`src/rtl/regfile_pkg.sv`:
```
// rtl/regfile_pkg.sv - shared constants and encodings for the register-file write path
package regfile_pkg;

   localparam int REG_DW = 32;
   localparam int REG_AW = 5;
   localparam int REG_N  = 32;

   typedef enum logic {
      ST_CLEAR = 1'b0,
      ST_ARB   = 1'b1
   } state_t;

   localparam logic REQ_ALU = 1'b0;
   localparam logic REQ_LD  = 1'b1;

endpackage

```
`src/rtl/rr_arb2.sv`:
```
// rtl/rr_arb2.sv - two-way round-robin grant; priority flips only when a grant is taken
module rr_arb2 (
   input  logic       clk,
   input  logic       rst_n,
   input  logic [1:0] i_valid,
   input  logic       i_upd,
   output logic [1:0] o_grant
);
   import regfile_pkg::*;

   logic r_rr_ptr;

   always_comb begin
      o_grant = i_valid;
      if (i_valid == 2'b11) begin
         o_grant = (r_rr_ptr == REQ_LD) ? 2'b10 : 2'b01;
      end
   end

   // The requester just served loses priority to the other one.
   always_ff @(posedge clk or negedge rst_n) begin
      if (!rst_n) begin
         r_rr_ptr <= REQ_ALU;
      end else if (i_upd) begin
         r_rr_ptr <= ~o_grant[1];
      end
   end

endmodule

```
`src/rtl/regfile_wr_arb.sv`:
```
// rtl/regfile_wr_arb.sv - write-port controller for the 32x32 register file
// Arbitrates ALU/load writebacks onto the single write port and runs zero-clear passes.
module regfile_wr_arb
   import regfile_pkg::*;
#(
   parameter int DW           = REG_DW,
   parameter int AW           = REG_AW,
   parameter int NREG         = REG_N,
   parameter bit CLEAR_ON_RST = 1'b1,
   parameter bit ZERO_R0      = 1'b1
) (
   input  logic          clk,
   input  logic          rst,
   input  logic          req0_valid,
   output logic          req0_ready,
   input  logic [AW-1:0] req0_sel,
   input  logic [DW-1:0] req0_data,
   input  logic          req1_valid,
   output logic          req1_ready,
   input  logic [AW-1:0] req1_sel,
   input  logic [DW-1:0] req1_data,
   input  logic          clr_start,
   output logic          busy,
   output logic          WR,
   output logic [AW-1:0] sel_i1,
   output logic [DW-1:0] Ip1,
   output logic          EN
);

   localparam state_t      ST_RST   = CLEAR_ON_RST ? ST_CLEAR : ST_ARB;
   localparam logic [AW:0] CNT_LAST = (AW+1)'(NREG - 1);
   localparam logic [AW:0] CNT_ONE  = {{AW{1'b0}}, 1'b1};

   state_t        r_state;
   logic [AW:0]   r_clr_cnt;
   logic          r_wr;
   logic [AW-1:0] r_sel;
   logic [DW-1:0] r_ip1;
   logic          r_en;

   state_t        w_nxt_state;
   logic [AW:0]   w_nxt_cnt;
   logic          w_nxt_wr;
   logic [AW-1:0] w_nxt_sel;
   logic [DW-1:0] w_nxt_ip1;
   logic [1:0]    w_grant;
   logic          w_arb_ok;
   logic          w_accept;
   logic [AW-1:0] w_acc_sel;
   logic [DW-1:0] w_acc_data;

   rr_arb2 u_rr_arb2 (
      .clk     (clk),
      .rst_n   (rst),
      .i_valid ({req1_valid, req0_valid}),
      .i_upd   (w_accept),
      .o_grant (w_grant)
   );

   // Ready is held low during reset as well, whatever the reset state is.
   assign w_arb_ok   = rst && (r_state == ST_ARB) && !clr_start;
   assign req0_ready = w_grant[0] && w_arb_ok;
   assign req1_ready = w_grant[1] && w_arb_ok;
   assign w_accept   = (req0_valid && req0_ready) || (req1_valid && req1_ready);
   assign w_acc_sel  = w_grant[1] ? req1_sel  : req0_sel;
   assign w_acc_data = w_grant[1] ? req1_data : req0_data;
   assign busy       = rst && (r_state == ST_CLEAR);

   always_comb begin
      w_nxt_state = r_state;
      w_nxt_cnt   = r_clr_cnt;
      w_nxt_wr    = 1'b0;
      w_nxt_sel   = r_sel;
      w_nxt_ip1   = r_ip1;
      case (r_state)
         ST_CLEAR: begin
            w_nxt_wr  = 1'b1;
            w_nxt_sel = r_clr_cnt[AW-1:0];
            w_nxt_ip1 = '0;
            if (r_clr_cnt == CNT_LAST) begin
               w_nxt_state = ST_ARB;
               w_nxt_cnt   = '0;
            end else begin
               w_nxt_cnt = r_clr_cnt + CNT_ONE;
            end
         end
         ST_ARB: begin
            if (clr_start) begin
               w_nxt_state = ST_CLEAR;
               w_nxt_cnt   = '0;
            end else if (w_accept && !(ZERO_R0 && (w_acc_sel == '0))) begin
               w_nxt_wr  = 1'b1;
               w_nxt_sel = w_acc_sel;
               w_nxt_ip1 = w_acc_data;
            end
         end
      endcase
   end

   always_ff @(posedge clk or negedge rst) begin
      if (!rst) begin
         r_state   <= ST_RST;
         r_clr_cnt <= '0;
         r_wr      <= 1'b0;
         r_sel     <= '0;
         r_ip1     <= '0;
         r_en      <= 1'b0;
      end else begin
         r_state   <= w_nxt_state;
         r_clr_cnt <= w_nxt_cnt;
         r_wr      <= w_nxt_wr;
         r_sel     <= w_nxt_sel;
         r_ip1     <= w_nxt_ip1;
         r_en      <= 1'b1;
      end
   end

   assign WR     = r_wr;
   assign sel_i1 = r_sel;
   assign Ip1    = r_ip1;
   assign EN     = r_en;

endmodule

```
`config.mk`:
```
export PLATFORM = ihp-sg13g2
export DESIGN_NAME = regfile_wr_arb
export DESIGN_NICKNAME = d
export VERILOG_FILES = /design/src/rtl/regfile_pkg.sv /design/src/rtl/rr_arb2.sv /design/src/rtl/regfile_wr_arb.sv
export SDC_FILE = /design/constraint.sdc
export NUM_CORES = 1
export LEC_CHECK = 0
export BUFFER_PORTS_ARGS = -buffer_cell sg13g2_buf_2
export CORE_ASPECT_RATIO = 0.9
export CORE_MARGIN = 17
export CORE_UTILIZATION = 45
export DETAILED_ROUTE_END_ITERATION = 10
export PLACE_DENSITY = 0.77
export SYNTH_ARGS = -nofsm -noshare
export SYNTH_HDL_FRONTEND = slang
export SYNTH_HIERARCHICAL = 1
export SYNTH_SLANG_ARGS = --single-unit
```
`constraint.sdc`:
```
create_clock -name clk -period 1.2 [get_ports clk]
set_input_delay 0.06 -clock clk [delete_from_list [all_inputs] [get_ports clk]]
set_output_delay 0.06 -clock clk [all_outputs]
set_load 0.02 [all_outputs]
```
; Word-level counts from Yosys, hierarchy flattened
; Index checks and enable logic that the tools add are counted.
[classes]
add_sub_neg = 1
n_eq_ne = 5
muxes = 19
bitwise = 2
n_reduce_logical = 13
[op_table]
columns = cell, n
row1 = two-way mux 32 bit, 3
row2 = one-hot mux 32 bit (2 select lines), 1
row3 = two-way mux 5 bit, 3
row4 = two-way mux 6 bit, 2
row5 = one-hot mux 6 bit (2 select lines), 1
row6 = one-hot mux 5 bit (2 select lines), 1
row7 = logical AND 1 bit, 8
row8 = "adder 6 x 1 -> 6 bit, second input constant", 1
row9 = "== test 6 x 5 -> 1 bit, second input constant", 1
row10 = zero test 5 bit, 1
row11 = two-way mux 1 bit, 4
row12 = two-way mux 2 bit, 2
row13 = "inequality test 2 bit, second input constant", 2
row14 = one-hot mux 1 bit (2 select lines), 2
row15 = "== test 2 bit, second input constant", 1
row16 = zero test 1 bit, 2
row17 = "inequality test 2 x 1 -> 1 bit, second input constant", 1
row18 = NOT 1 bit, 2
row19 = AND reduction 2 bit, 1
row20 = logical OR 1 bit, 1
[word_totals]
regBits = 47
input_bits = 79
output_inout_bits = 42
wordCells = 47

; Longest topological paths before layout
; Gate-level depths: netlist of run 1.
[depth]
ltp_word = 9
ltp_mapped = 10
ltp_nobuf = 6

; Hierarchy
; Netlist of run 1, hierarchy kept.
[modules_own_cells]
columns = module, n_inst, cells_per_inst, area_each_um2, seq_area_each_um2
row1 = regfile_wr_arb, 1, 264, 4750.0, 2253.5
row2 = rr_arb2, 1, 8, 107.0, 49.0

; Worst setup path before layout of run 1
; No wires, ideal clock.
[synth_timing]
path_type = reg2reg
from = register u_rr_arb2.r_rr_ptr
to = register r_wr (netlist: WR)
setup_ns = 0.122
t_arrival_ns = 1.054
t_required_ns = 1.078
path_slack_ns = 0.025
stages_incl_launch_ff = 10
path_buffers = 3
synth_period_minus_slack_ns = 1.175
path_cell_list = dfrbpq_1 -> nand2b_1 -> and2_1 -> buf_8 -> a22oi_1 -> nor4_2 -> and2_1 -> buf_8 -> buf_16 -> nand2b_1
[synth_between]
elab_chain_cells = 9
elab_cells_between_ends = 14
classes_between = mux (6) / reduce/logical (8)
[synth_lines]
columns = item, line_no
row1 = start: declaration, rr_arb2.sv:11  ; logic r_rr_ptr;
row2 = start signal: assignment, rr_arb2.sv:25  ; r_rr_ptr <= ~o_grant[1];
row3 = two-way mux 2 bit *, rr_arb2.sv:16  ; o_grant = (r_rr_ptr == REQ_LD) ? 2'b10 : 2'b01;
row4 = two-way mux 2 bit *, rr_arb2.sv:15  ; if (i_valid == 2'b11) begin
row5 = via w_grant[1], regfile_wr_arb.sv:46  ; logic [1:0] w_grant;
row6 = two-way mux 5 bit or logical AND 1 bit (tied branches), "regfile_wr_arb.sv:65, regfile_wr_arb.sv:63"
row7 = zero test 5 bit or logical AND 1 bit (tied branches), "regfile_wr_arb.sv:91, regfile_wr_arb.sv:64"
row8 = zero test 1 bit or logical OR 1 bit (tied branches), "regfile_wr_arb.sv:91, regfile_wr_arb.sv:64"
row9 = logical AND 1 bit *, regfile_wr_arb.sv:91  ; end else if (w_accept && !(ZERO_R0 && (w_acc_sel == '0))) begin
row10 = two-way mux 1 bit *, regfile_wr_arb.sv:91
row11 = two-way mux 1 bit *, regfile_wr_arb.sv:88  ; if (clr_start) begin
row12 = one-hot mux 1 bit (2 select lines) *, regfile_wr_arb.sv:75  ; case (r_state)
row13 = via w_nxt_wr, regfile_wr_arb.sv:43  ; logic w_nxt_wr;
row14 = end signal: assignment, regfile_wr_arb.sv:111  ; r_wr <= w_nxt_wr;
row15 = end: declaration, regfile_wr_arb.sv:36  ; logic r_wr;
; Mark *: on every way through the listed nets, which the timed path passes. The rest lies on a longest branch.
; A chain may end at the register's enable or synchronous reset.

; Worst setup path after layout of run 1
[layout_timing]
from = register u_rr_arb2.r_rr_ptr
to = register r_ip1[27] (netlist: Ip1[27])
[layout_between]
elab_chain_cells = 8
elab_cells_between_ends = 17
classes_between = eq/ne (1) / mux (7) / reduce/logical (9)
[layout_lines]
columns = item, line_no
row1 = two-way mux 2 bit *, rr_arb2.sv:16
row2 = two-way mux 2 bit *, rr_arb2.sv:15
row3 = via w_grant[1], regfile_wr_arb.sv:46
row4 = two-way mux 5 bit or logical AND 1 bit (tied branches), "regfile_wr_arb.sv:65, regfile_wr_arb.sv:63"
row5 = zero test 5 bit or logical AND 1 bit (tied branches), "regfile_wr_arb.sv:91, regfile_wr_arb.sv:64"
row6 = zero test 1 bit or logical OR 1 bit (tied branches), "regfile_wr_arb.sv:91, regfile_wr_arb.sv:64"
row7 = logical AND 1 bit, regfile_wr_arb.sv:91
row8 = inequality test 2 x 1 -> 1 bit (no line), n/a
row9 = AND reduction 2 bit (no line), n/a
row10 = end signal: assignment, regfile_wr_arb.sv:113  ; r_ip1 <= w_nxt_ip1;
row11 = end: declaration, regfile_wr_arb.sv:38  ; logic [DW-1:0] r_ip1;
; Mark *: on every way through the listed nets, which the timed path passes. The rest lies on a longest branch. The select of a mux whose other input is x is not followed.

==> out/metrics.csv, run 1 <==
metric,value,unit
outcome,finished with violations,
violations,negative setup slack,
antenna_found_initial,0,
relSlewSlack,0.897,
cp-startpoint,u_rr_arb2/r_rr_ptr,
critPathMaxStageDelay,0.24,ns
crit_top_cell,and2_2,
start_util,0.472,
worst_slew_pin_slew,0.258,ns
die_h,133,µm
synth_nets,351,
worstPathMaxFanout,6,
synth_top_area_share,0.474,
cts_hold_buf,0,
synthTopCellsByArea,"dfrbpq_1 (47%), mux2_1 (13%), o21ai_1 (7.8%)",
io_pins,121,
cpLargestDelayFamily,simple AND/OR/NAND/NOR gates,
path_clk_slew,0.04,ns
fmax,780,MHz
period_share,1.07,
ys_seq_elements,47,
final_util,0.626,
p_total,4050,µW
reg2reg_slack,-0.08,ns
place_inst,416,
htreeDepth,3,
wl_metal2,6.49,mm
end_kind,register,
synth_cell_type_count,27,
grt_start_max_net_pins,10,
avgSynthCellArea,17.9,µm²
reg2reg_depth,8,
ant_nets,0,
vias_per_cell,5.67,
grt_setup_unrepaired,yes,
wl_metal3,4.58,mm
required,1.31,ns
slew_viol_final,0,
dr.pass1.iters,4,
synth_area,4860,µm²
clockRootBuffer,buf_4,
fin_cells,439,
fin_worst_skew,0.00322,ns
wirelength,11.3,mm
path_class,reg2reg,
drc,0,
clock-sinks,47,
p_leak,0.286,µW
max-cap-violations,0,
r2r-end,Ip1[27],
cts_made_buffers,9,
r2r_start,u_rr_arb2/r_rr_ptr,
fin_crit,1.28,ns
crit_buf_inv,2,
fin_area,6450,µm²
fin_ws,-0.0825,ns
grt.total_usage,0.0769,
cpMaxStageDelayCell,nor4_2,
hp-start,clr_start,
drv_fanout,0,
hold_viol,0,
cts_tree,done,
clock_path_buffers,2,
vdd_ir_drop_max,7650,µV
critPathLaunchType,register,
grt_overflow,0,
syn_inst,272,
wl_per_cell,25.7,µm
drtIter0Drc,149,
dieWidth,144,µm
hold_depth,3,
hp-class,in2reg,
nWellTaps,0,
final_nets,519,
synth_largest_area_cell,dfrbpq_1,
synth-seq-area-share,0.474,
dp_hpwl,9.17,mm
worstHoldEndpoint,r_clr_cnt[4],
p_per_area,628,nW/µm²
crit_chain,"nand2b_1, and2_2, a22oi_1, nor4_2, and2_2, buf_1, buf_8, o21ai_1",
drive_gt1_frac,0.371,
gp_congestion,0.555,
finalSetupViolCount,38,
num_rows,25,
core_area,10300,µm²
crit_arrival,1.39,ns
fp.dieArea,19000,µm²
clk_latency,0.22,ns
fill_cells,539,
grt_pass1_wl,16.5,mm
synth-warning-count,4,
antenna_cells,0,
metal4_length,194,µm
grt_pass1_vias,2560,
syn_to_final_growth,32.8,%
num_vias,2488,
io_buffer_count,120,
post_dp_cell_area,5960,µm²
-- layout by cell type (no fill, tap or decap) --
cell type  instances
nor2b_1            3
inv_8              1
a21oi_1            6
and2_2             2
nand2b_1           6
xnor2_1            2
buf_1             34
nand4_1            1
inv_1              4
mux2_1            34
buf_2            126
nor4_2             3
buf_16             1
a21oi_2            2
nor3_1             2
nor2_1             9
tiehi              1
a221oi_1           4
dfrbpq_1          47
nand2_1           33
and2_1             4
nand3_1           33
o21ai_1           42
a22oi_1            3
buf_4             15
or2_1              1
buf_8             13
nand3b_1           5
xor2_1             2
-- where the power goes --
part	switching [µW]	internal [µW]
Combinational	454	472
Clock	323	278
Sequential	121	2410
-- worst reg2reg max path: cells and delay by family, from the launching register on --
family	cells	stage delay [ns]
and+or+nand+nor	4	0.65
DFF	1	0.18
buffers and inverters	2	0.19
AOI/OAI and AO/OA	2	0.14
-- state kept, by name, indices dropped and copies added, names as in the netlist --
name and count:
EN 1, Ip1 32, WR 1, r_clr_cnt 6
r_state 1, sel_i1 5, u_rr_arb2/r_rr_ptr 1
-- synth_stat cells, drive strengths merged --
master / count
nand2b: 6
nand4: 1
a221oi: 4
inv: 4
xnor2: 2
nand2: 33
or2: 1
buf: 23
dfrbpq: 47
o21ai: 42
mux2: 34
a22oi: 3
nor2b: 3
nand3b: 5
nand3: 33
nor4: 3
and2: 6
xor2: 2
a21oi: 8
tiehi: 1
nor3: 2
nor2: 9
-- through the flow --
step / TNS (ns) / hold slack [ns] / setup slack [ns]
final: -2.32 / 0.0966 / -0.0825
after floorplan: 0 / 0.157 / 0.0246
after CTS: 0 / 0.0662 / 0.00356
after detailed placement: -1.93 / 0.270 / -0.119
after global placement: -0.169 / 0.264 / -0.0305
after global routing: -5.93 / 0.0756 / -0.201
-- layer usage --
layer,GRT usage,part of all wire,vias up
Metal5,0,0.00062,-
Metal4,0,0.017,2
Metal3,0.118,0.41,44
Metal2,0.198,0.58,1108
Metal1,-,-,1334
-- worst max path at each step --
stage | end | depth (start not counted)
2_1_floorplan | WR | 9
3_3_place_gp | Ip1[12] | 7
3_5_place_dp | Ip1[5] | 7
4_1_cts | Ip1[18] | 8
5_1_grt | Ip1[27] | 8
6_report | Ip1[27] | 8
-- cells by family after synthesis --
| family | count (synthesis) | synth area share |
|---|---|---|
| buf+inv | 27 | 0.0867 |
| flops | 47 | 0.474 |
| mux | 34 | 0.127 |
| xor+xnor | 4 | 0.0120 |
| compound gates | 57 | 0.112 |
| other cells | 1 | 0.00149 |
| simple gates | 102 | 0.187 |
-- final cells by class --
class                           count  area (µm²)  share of cell area
Sequential cell                    47        2300               0.357
Inverter                            4        34.5             0.00534
Tie cell                            1        7.26             0.00113
Clock buffer                        9         131              0.0203
Clock inverter                      1        5.44            0.000844
Multi-Input combinational cell    197        2140               0.332
Timing Repair Buffer              180        1830               0.284
-- timing repair --
item	in CTS	in global routing
pin swaps	0	16
setup buffers	0	12
endpoints found under the setup margin	36	39
resized for setup	8	28
(Power assumes the default switching activity.)
==> run 2, diff against run 1 <==
--- a/config.mk
+++ b/config.mk
@@ -8,9 +8,11 @@
 export BUFFER_PORTS_ARGS = -buffer_cell sg13g2_buf_2
 export CORE_ASPECT_RATIO = 0.9
 export CORE_MARGIN = 17
-export CORE_UTILIZATION = 45
+export CORE_UTILIZATION = 30
 export DETAILED_ROUTE_END_ITERATION = 10
-export PLACE_DENSITY = 0.77
+export PLACE_DENSITY = 0.54
+export RECOVER_POWER = 100
+export SKIP_CTS_REPAIR_TIMING = 1
 export SYNTH_ARGS = -nofsm -noshare
 export SYNTH_HDL_FRONTEND = slang
 export SYNTH_HIERARCHICAL = 1
==> run 2 against run 1 <==
Compared with the run above: the run still ends with negative setup slack unresolved; global-route usage shrank 1.7 points; non-clock buffer count is 1 higher; via count decreased by 3.7%; routed wire length rose by 1.4%; critical path type unchanged.
==> out/metrics.csv, run 2 (synthesis results as in run 1) <==
metric,value,unit,change
tns,-0.796,ns,+1.52 ns
ff_latch_area,2300,µm²,unchanged
vdd_ir_drop_max,6380,µV,-17%
hold_viol,0,,unchanged
p_seq_frac,0.620,,-0.003
grt_pass1_vias,2639,,+3.1%
dr.pass1.iters,5,,+1
critPathMaxStageDelay,0.19,ns,-0.05 ns
finalSetupViolCount,37,,-2.6%
syn_to_final_growth,30.8,%,
worstPathMaxFanout,7,,+1
fin_ws,-0.0534,ns,+0.0290 ns
largest_reg_flops,32,,unchanged
p_leak,0.610,µW,+110%
worst_slew_pin_slew,0.238,ns,-0.0202 ns
p_per_area,637,nW/µm²,+1.4%
grt_pass1_wl,17.4,mm,+5.3%
critPathLaunchType,register,,
relSlewSlack,0.905,,+0.00805
p_sw,900,µW,+0.27%
p_int,3150,µW,-0.27%
fin_worst_skew,0.00648,ns,+0.00326 ns
clock_path_buffers,2,,unchanged
grt_overflow,0,,unchanged
required,1.30,ns,about the same
dp_hpwl,9.28,mm,+1.1%
clock-sinks,47,,unchanged
max-cap-violations,0,,unchanged
final_nets,520,,+0.19%
clockRootBuffer,buf_4,,
grt_setup_unrepaired,yes,,
metal4_length,94,µm,-52%
grt_start_max_net_pins,9,,-1
path_class,reg2reg,,
drtIter0Drc,118,,-21%
wirelength,11.4,mm,+1.4%
cts_made_buffers,9,,unchanged
fin_crit,1.25,ns,-0.0290 ns
antenna_found_initial,0,,unchanged
cpLargestDelayFamily,simple AND/OR/NAND/NOR gates,,
io_pins,121,,unchanged
fmax,798,MHz,+2.3%
highest_layer,Metal4,,
drv_fanout,0,,unchanged
wl_per_cell,26.0,µm,+1.2%
gp_congestion,0.543,,-2.2%
crit_chain,"nand2b_1, and2_2, buf_2, nor2b_1, a22oi_1, buf_2, and2_2, buf_8, buf_8, o21ai_1",,
fp.dieArea,26000,µm²,+37%
ant_nets,0,,unchanged
slew_viol_final,0,,unchanged
p_clk_frac,0.154,,+0.006
start_util,0.311,,-0.161
cpMaxStageDelayCell,dfrbpq_1,,
mostFrequentLayoutCells,"buf_2 (93), buf_1 (73), dfrbpq_1 (47)",,
fin_cells,440,,+0.23%
drive_gt1_frac,0.280,,-0.0918
antenna_cells,0,,unchanged
vias_per_cell,5.45,,-3.9%
sw_frac_of_total,0.222,,+0.000915
htreeDepth,3,,unchanged
hp-class,in2reg,,
place_inst,420,,+0.96%
final_common_cell,buf_2,,
num_rows,31,,+24%
dieWidth,168,µm,+17%
grt.total_usage,0.0595,,-0.0174
multi_input_area,2130,µm²,-0.51%
wl_metal3,5.17,mm,+13%
period_share,1.04,,-0.0242
cts_tree,done,,
nWellTaps,0,,unchanged
fill_cells,1019,,+89%
drc,0,,unchanged
die_h,155,µm,+17%
io_buffer_count,120,,unchanged
end_kind,register,,
num_vias,2397,,-3.7%
path_clk_slew,0.05,ns,about the same
clk_latency,0.23,ns,about the same
outcome,finished with violations,,
core_area,15600,µm²,+52%
wl_metal2,6.17,mm,-4.9%
p_comb_frac,0.226,,-0.002
crit_arrival,1.35,ns,-0.04 ns
violations,negative setup slack,,
crit_buf_inv,4,,+2
holdWs,0.0798,ns,-0.0168 ns
==> run 2: stage by stage <==
stage / util / instance area [µm²] / power [µW] / setup WS (ns)
floorplan: - / 4860 / 3130 / 0.0246
global placement: 0.389 / 6090 / 3460 / -0.0318
detailed placement: 0.389 / 6090 / 3470 / -0.0851
CTS: 0.398 / 6220 / 4090 / -0.117
global route: 0.406 / 6350 / 4260 / -0.152
finish: 0.406 / 6350 / 4050 / -0.0534
==> run 2: power by group through the flow <==
| stage | sequential [µW] | clock, µW | combinational (µW) |
|---|---|---|---|
| final | 2510 | 622 | 914 |
| after global routing | 2540 | 710 | 1020 |
| after CTS | 2520 | 647 | 928 |
| after detailed placement | 2540 | 0 | 925 |
| after global placement | 2540 | 0 | 918 |
| after floorplan | 2580 | 0 | 554 |
==> run 2: final timing paths <==
check	from	end	slack, ns	cells past startpoint
min in group asynchronous	rst	r_state	0.21	2
worst min register to register	r_clr_cnt[5]	r_clr_cnt[5]	0.28	1
worst max-delay path	u_rr_arb2/r_rr_ptr	Ip1[8]	-0.05	10
max in group asynchronous	rst	Ip1[15]	0.42	4
worst min-delay path	req1_valid	u_rr_arb2/r_rr_ptr	0.08	3
worst max register to register	u_rr_arb2/r_rr_ptr	Ip1[8]	-0.05	10
==> run 2: worst register-to-register path: stages (launching register included) <==
cell,delay (ns)
dfrbpq_1,0.19
nand2b_1,0.08
and2_2,0.11
buf_2,0.08
nor2b_1,0.10
a22oi_1,0.06
buf_2,0.12
and2_2,0.11
buf_8,0.09
buf_8,0.08
o21ai_1,0.10
==> run 2: layout make-up <==
type	count	area share
tie cells	1	0.00114
repair buffers	181	0.274
multi-input cells	197	0.335
clock buffers	9	0.0206
clock inverters	1	0.000857
flip-flops and latches	47	0.362
inverters	4	0.00543
==> run 2: metal layers <==
metal,track usage,up-vias
Metal5,0,-
Metal4,0,0
Metal1,-,1330
Metal3,0.102,18
Metal2,0.140,1049
==> run 3, diff against run 2 <==
--- a/config.mk
+++ b/config.mk
@@ -5,12 +5,12 @@
 export SDC_FILE = /design/constraint.sdc
 export NUM_CORES = 1
 export LEC_CHECK = 0
-export BUFFER_PORTS_ARGS = -buffer_cell sg13g2_buf_2
 export CORE_ASPECT_RATIO = 0.9
 export CORE_MARGIN = 17
-export CORE_UTILIZATION = 30
+export CORE_UTILIZATION = 56
 export DETAILED_ROUTE_END_ITERATION = 10
-export PLACE_DENSITY = 0.54
+export DONT_BUFFER_PORTS = 1
+export PLACE_DENSITY = 0.76
 export RECOVER_POWER = 100
 export SKIP_CTS_REPAIR_TIMING = 1
 export SYNTH_ARGS = -nofsm -noshare
==> run 3 against run 2 <==
Compared with the run above: worst hold slack worse by 0.065 ns; first-iteration DRC count is 31% lower; sequential share of layout area is 6.6 points higher; the flow finishes with violations (max-fanout violations, negative setup slack); die area is 38% lower; critical endpoint is now sel_i1[2]; clock skew is 0.0033 ns lower; global-route usage is 2.0 points higher.
==> out/metrics.csv, run 3 (synthesis results as in run 1) <==
metric,value,unit,change
dieWidth,132,µm,-21%
slew_viol_final,0,,unchanged
required,1.28,ns,-0.02 ns
grt_setup_unrepaired,yes,,
wl_metal2,5.48,mm,-11%
antenna_found_initial,0,,unchanged
die_h,122,µm,-21%
htreeDepth,3,,unchanged
crit_top_cell,buf_2,,
fin_area,5380,µm²,-15%
fmax,811,MHz,+1.6%
clock-sinks,47,,unchanged
grt_pass1_wl,14.1,mm,-19%
largest_reg_flops,32,,unchanged
drtIter0Drc,82,,-31%
hp-class,in2reg,,
relSlewSlack,0.746,,-0.158
gp_congestion,0.543,,about the same
violations,"max-fanout violations, negative setup slack",,
critPathMaxStageDelay,0.18,ns,about the same
final_util,0.664,,+0.257
core_area,8100,µm²,-48%
worst_slew_pin_slew,0.636,ns,+0.397 ns
nWellTaps,0,,unchanged
crit_arrival,1.32,ns,-0.03 ns
drv_fanout,1,,+1
cts_tree,done,,
hold_viol,0,,unchanged
ant_nets,0,,unchanged
grt_pass1_vias,2026,,-23%
finalSetupViolCount,16,,-57%
fin_ws,-0.0332,ns,+0.0203 ns
fin_worst_skew,0.00319,ns,-0.00329 ns
clock_path_buffers,2,,unchanged
clk_latency,0.22,ns,about the same
path_clk_slew,0.04,ns,about the same
grt_start_max_net_pins,49,,+40
drive_gt1_frac,0.145,,-0.134
wl_metal3,4.21,mm,-18%
dr.pass1.iters,4,,-1
wirelength,9.92,mm,-13%
crit_buf_inv,3,,-1
tns,-0.196,ns,+0.600 ns
clockRootBuffer,buf_4,,
grt.total_usage,0.0799,,+0.0204
start_util,0.599,,+0.289
final_nets,397,,-24%
worstPathMaxFanout,5,,-2
max-cap-violations,0,,unchanged
drc,0,,unchanged
vdd_ir_drop_max,8100,µV,+27%
dp_hpwl,7.75,mm,-17%
num_rows,22,,-29%
fin_crit,1.23,ns,-0.0203 ns
end_kind,register,,
antenna_cells,0,,unchanged
crit_chain,"nand2b_1, and2_2, buf_2, nor2_2, a22oi_1, buf_2, buf_2, a21oi_1, a221oi_1",,
mostFrequentLayoutCells,"dfrbpq_1 (47), o21ai_1 (42), mux2_1 (34)",,
outcome,finished with violations,,
vias_per_cell,6.46,,+19%
highest_layer,Metal4,,
reg2reg_slack,-0.03,ns,+0.02 ns
p_per_area,728,nW/µm²,+14%
wl_per_cell,31.3,µm,+21%
critPathLaunchType,register,,
p_leak,0.201,µW,-67%
num_vias,2048,,-15%
syn_to_final_growth,10.7,%,
fp.dieArea,16200,µm²,-38%
post_dp_cell_area,4980,µm²,-18%
grt_overflow,0,,unchanged
cpLargestDelayFamily,compound AO/OA/AOI/OAI gates,,
path_class,reg2reg,,
cts_made_buffers,9,,unchanged
final_common_cell,dfrbpq_1,,
io_buffer_count,0,,-100%
io_pins,121,,unchanged
metal4_length,228,µm,+140%
period_share,1.03,,-0.0169
cpMaxStageDelayCell,dfrbpq_1,,
## run 3: final timing paths
check / from / end / depth (start not counted)
max in group asynchronous: rst / Ip1[5] / 1
worst max register to register: u_rr_arb2/r_rr_ptr / sel_i1[2] / 9
worst min-delay path: req0_sel[3] / sel_i1[3] / 2
worst max-delay path: u_rr_arb2/r_rr_ptr / sel_i1[2] / 9
worst min register to register: r_clr_cnt[5] / r_clr_cnt[5] / 1
min in group asynchronous: rst / Ip1[8] / 1
## run 3: worst register-to-register path: stages, from the launching register on
cell and delay (ns):
dfrbpq_1 0.18, nand2b_1 0.08, and2_2 0.12, buf_2 0.09, nor2_2 0.04, a22oi_1 0.14, buf_2 0.15, buf_2 0.10
a21oi_1 0.07, a221oi_1 0.14
## run 3: report_power, final
group,switching [µW],internal (µW),total [µW]
logic,345,380,725
clock network,326,278,604
registers,178,2410,2590
## run 3: layer usage
metal,track usage,vias up
Metal3,0.119,41
Metal5,0,-
Metal4,0.00122,0
Metal2,0.214,927
Metal1,-,1080
## run 3: final cells by class
cell class	count	area, µm²
fillers	407	2730
flip-flops and latches	47	2300
multi-input cells	197	2140
repair buffers	58	766
clock buffers	9	131
inverters	4	21.8
tie cells	1	7.26
clock inverters	1	5.44
## run 3: stage by stage
step | hold WS [ns] | total power [µW] | worst slack, ns | std cells
after floorplan | 0.157 | 3130 | 0.0246 | 272
after global placement | 0.175 | 3280 | 0.00559 | 293
after detailed placement | 0.175 | 3290 | -0.0410 | 293
after CTS | -0.0614 | 3900 | -0.0641 | 303
after global routing | 0.00133 | 4090 | -0.0987 | 317
final | 0.0149 | 3920 | -0.0332 | 317
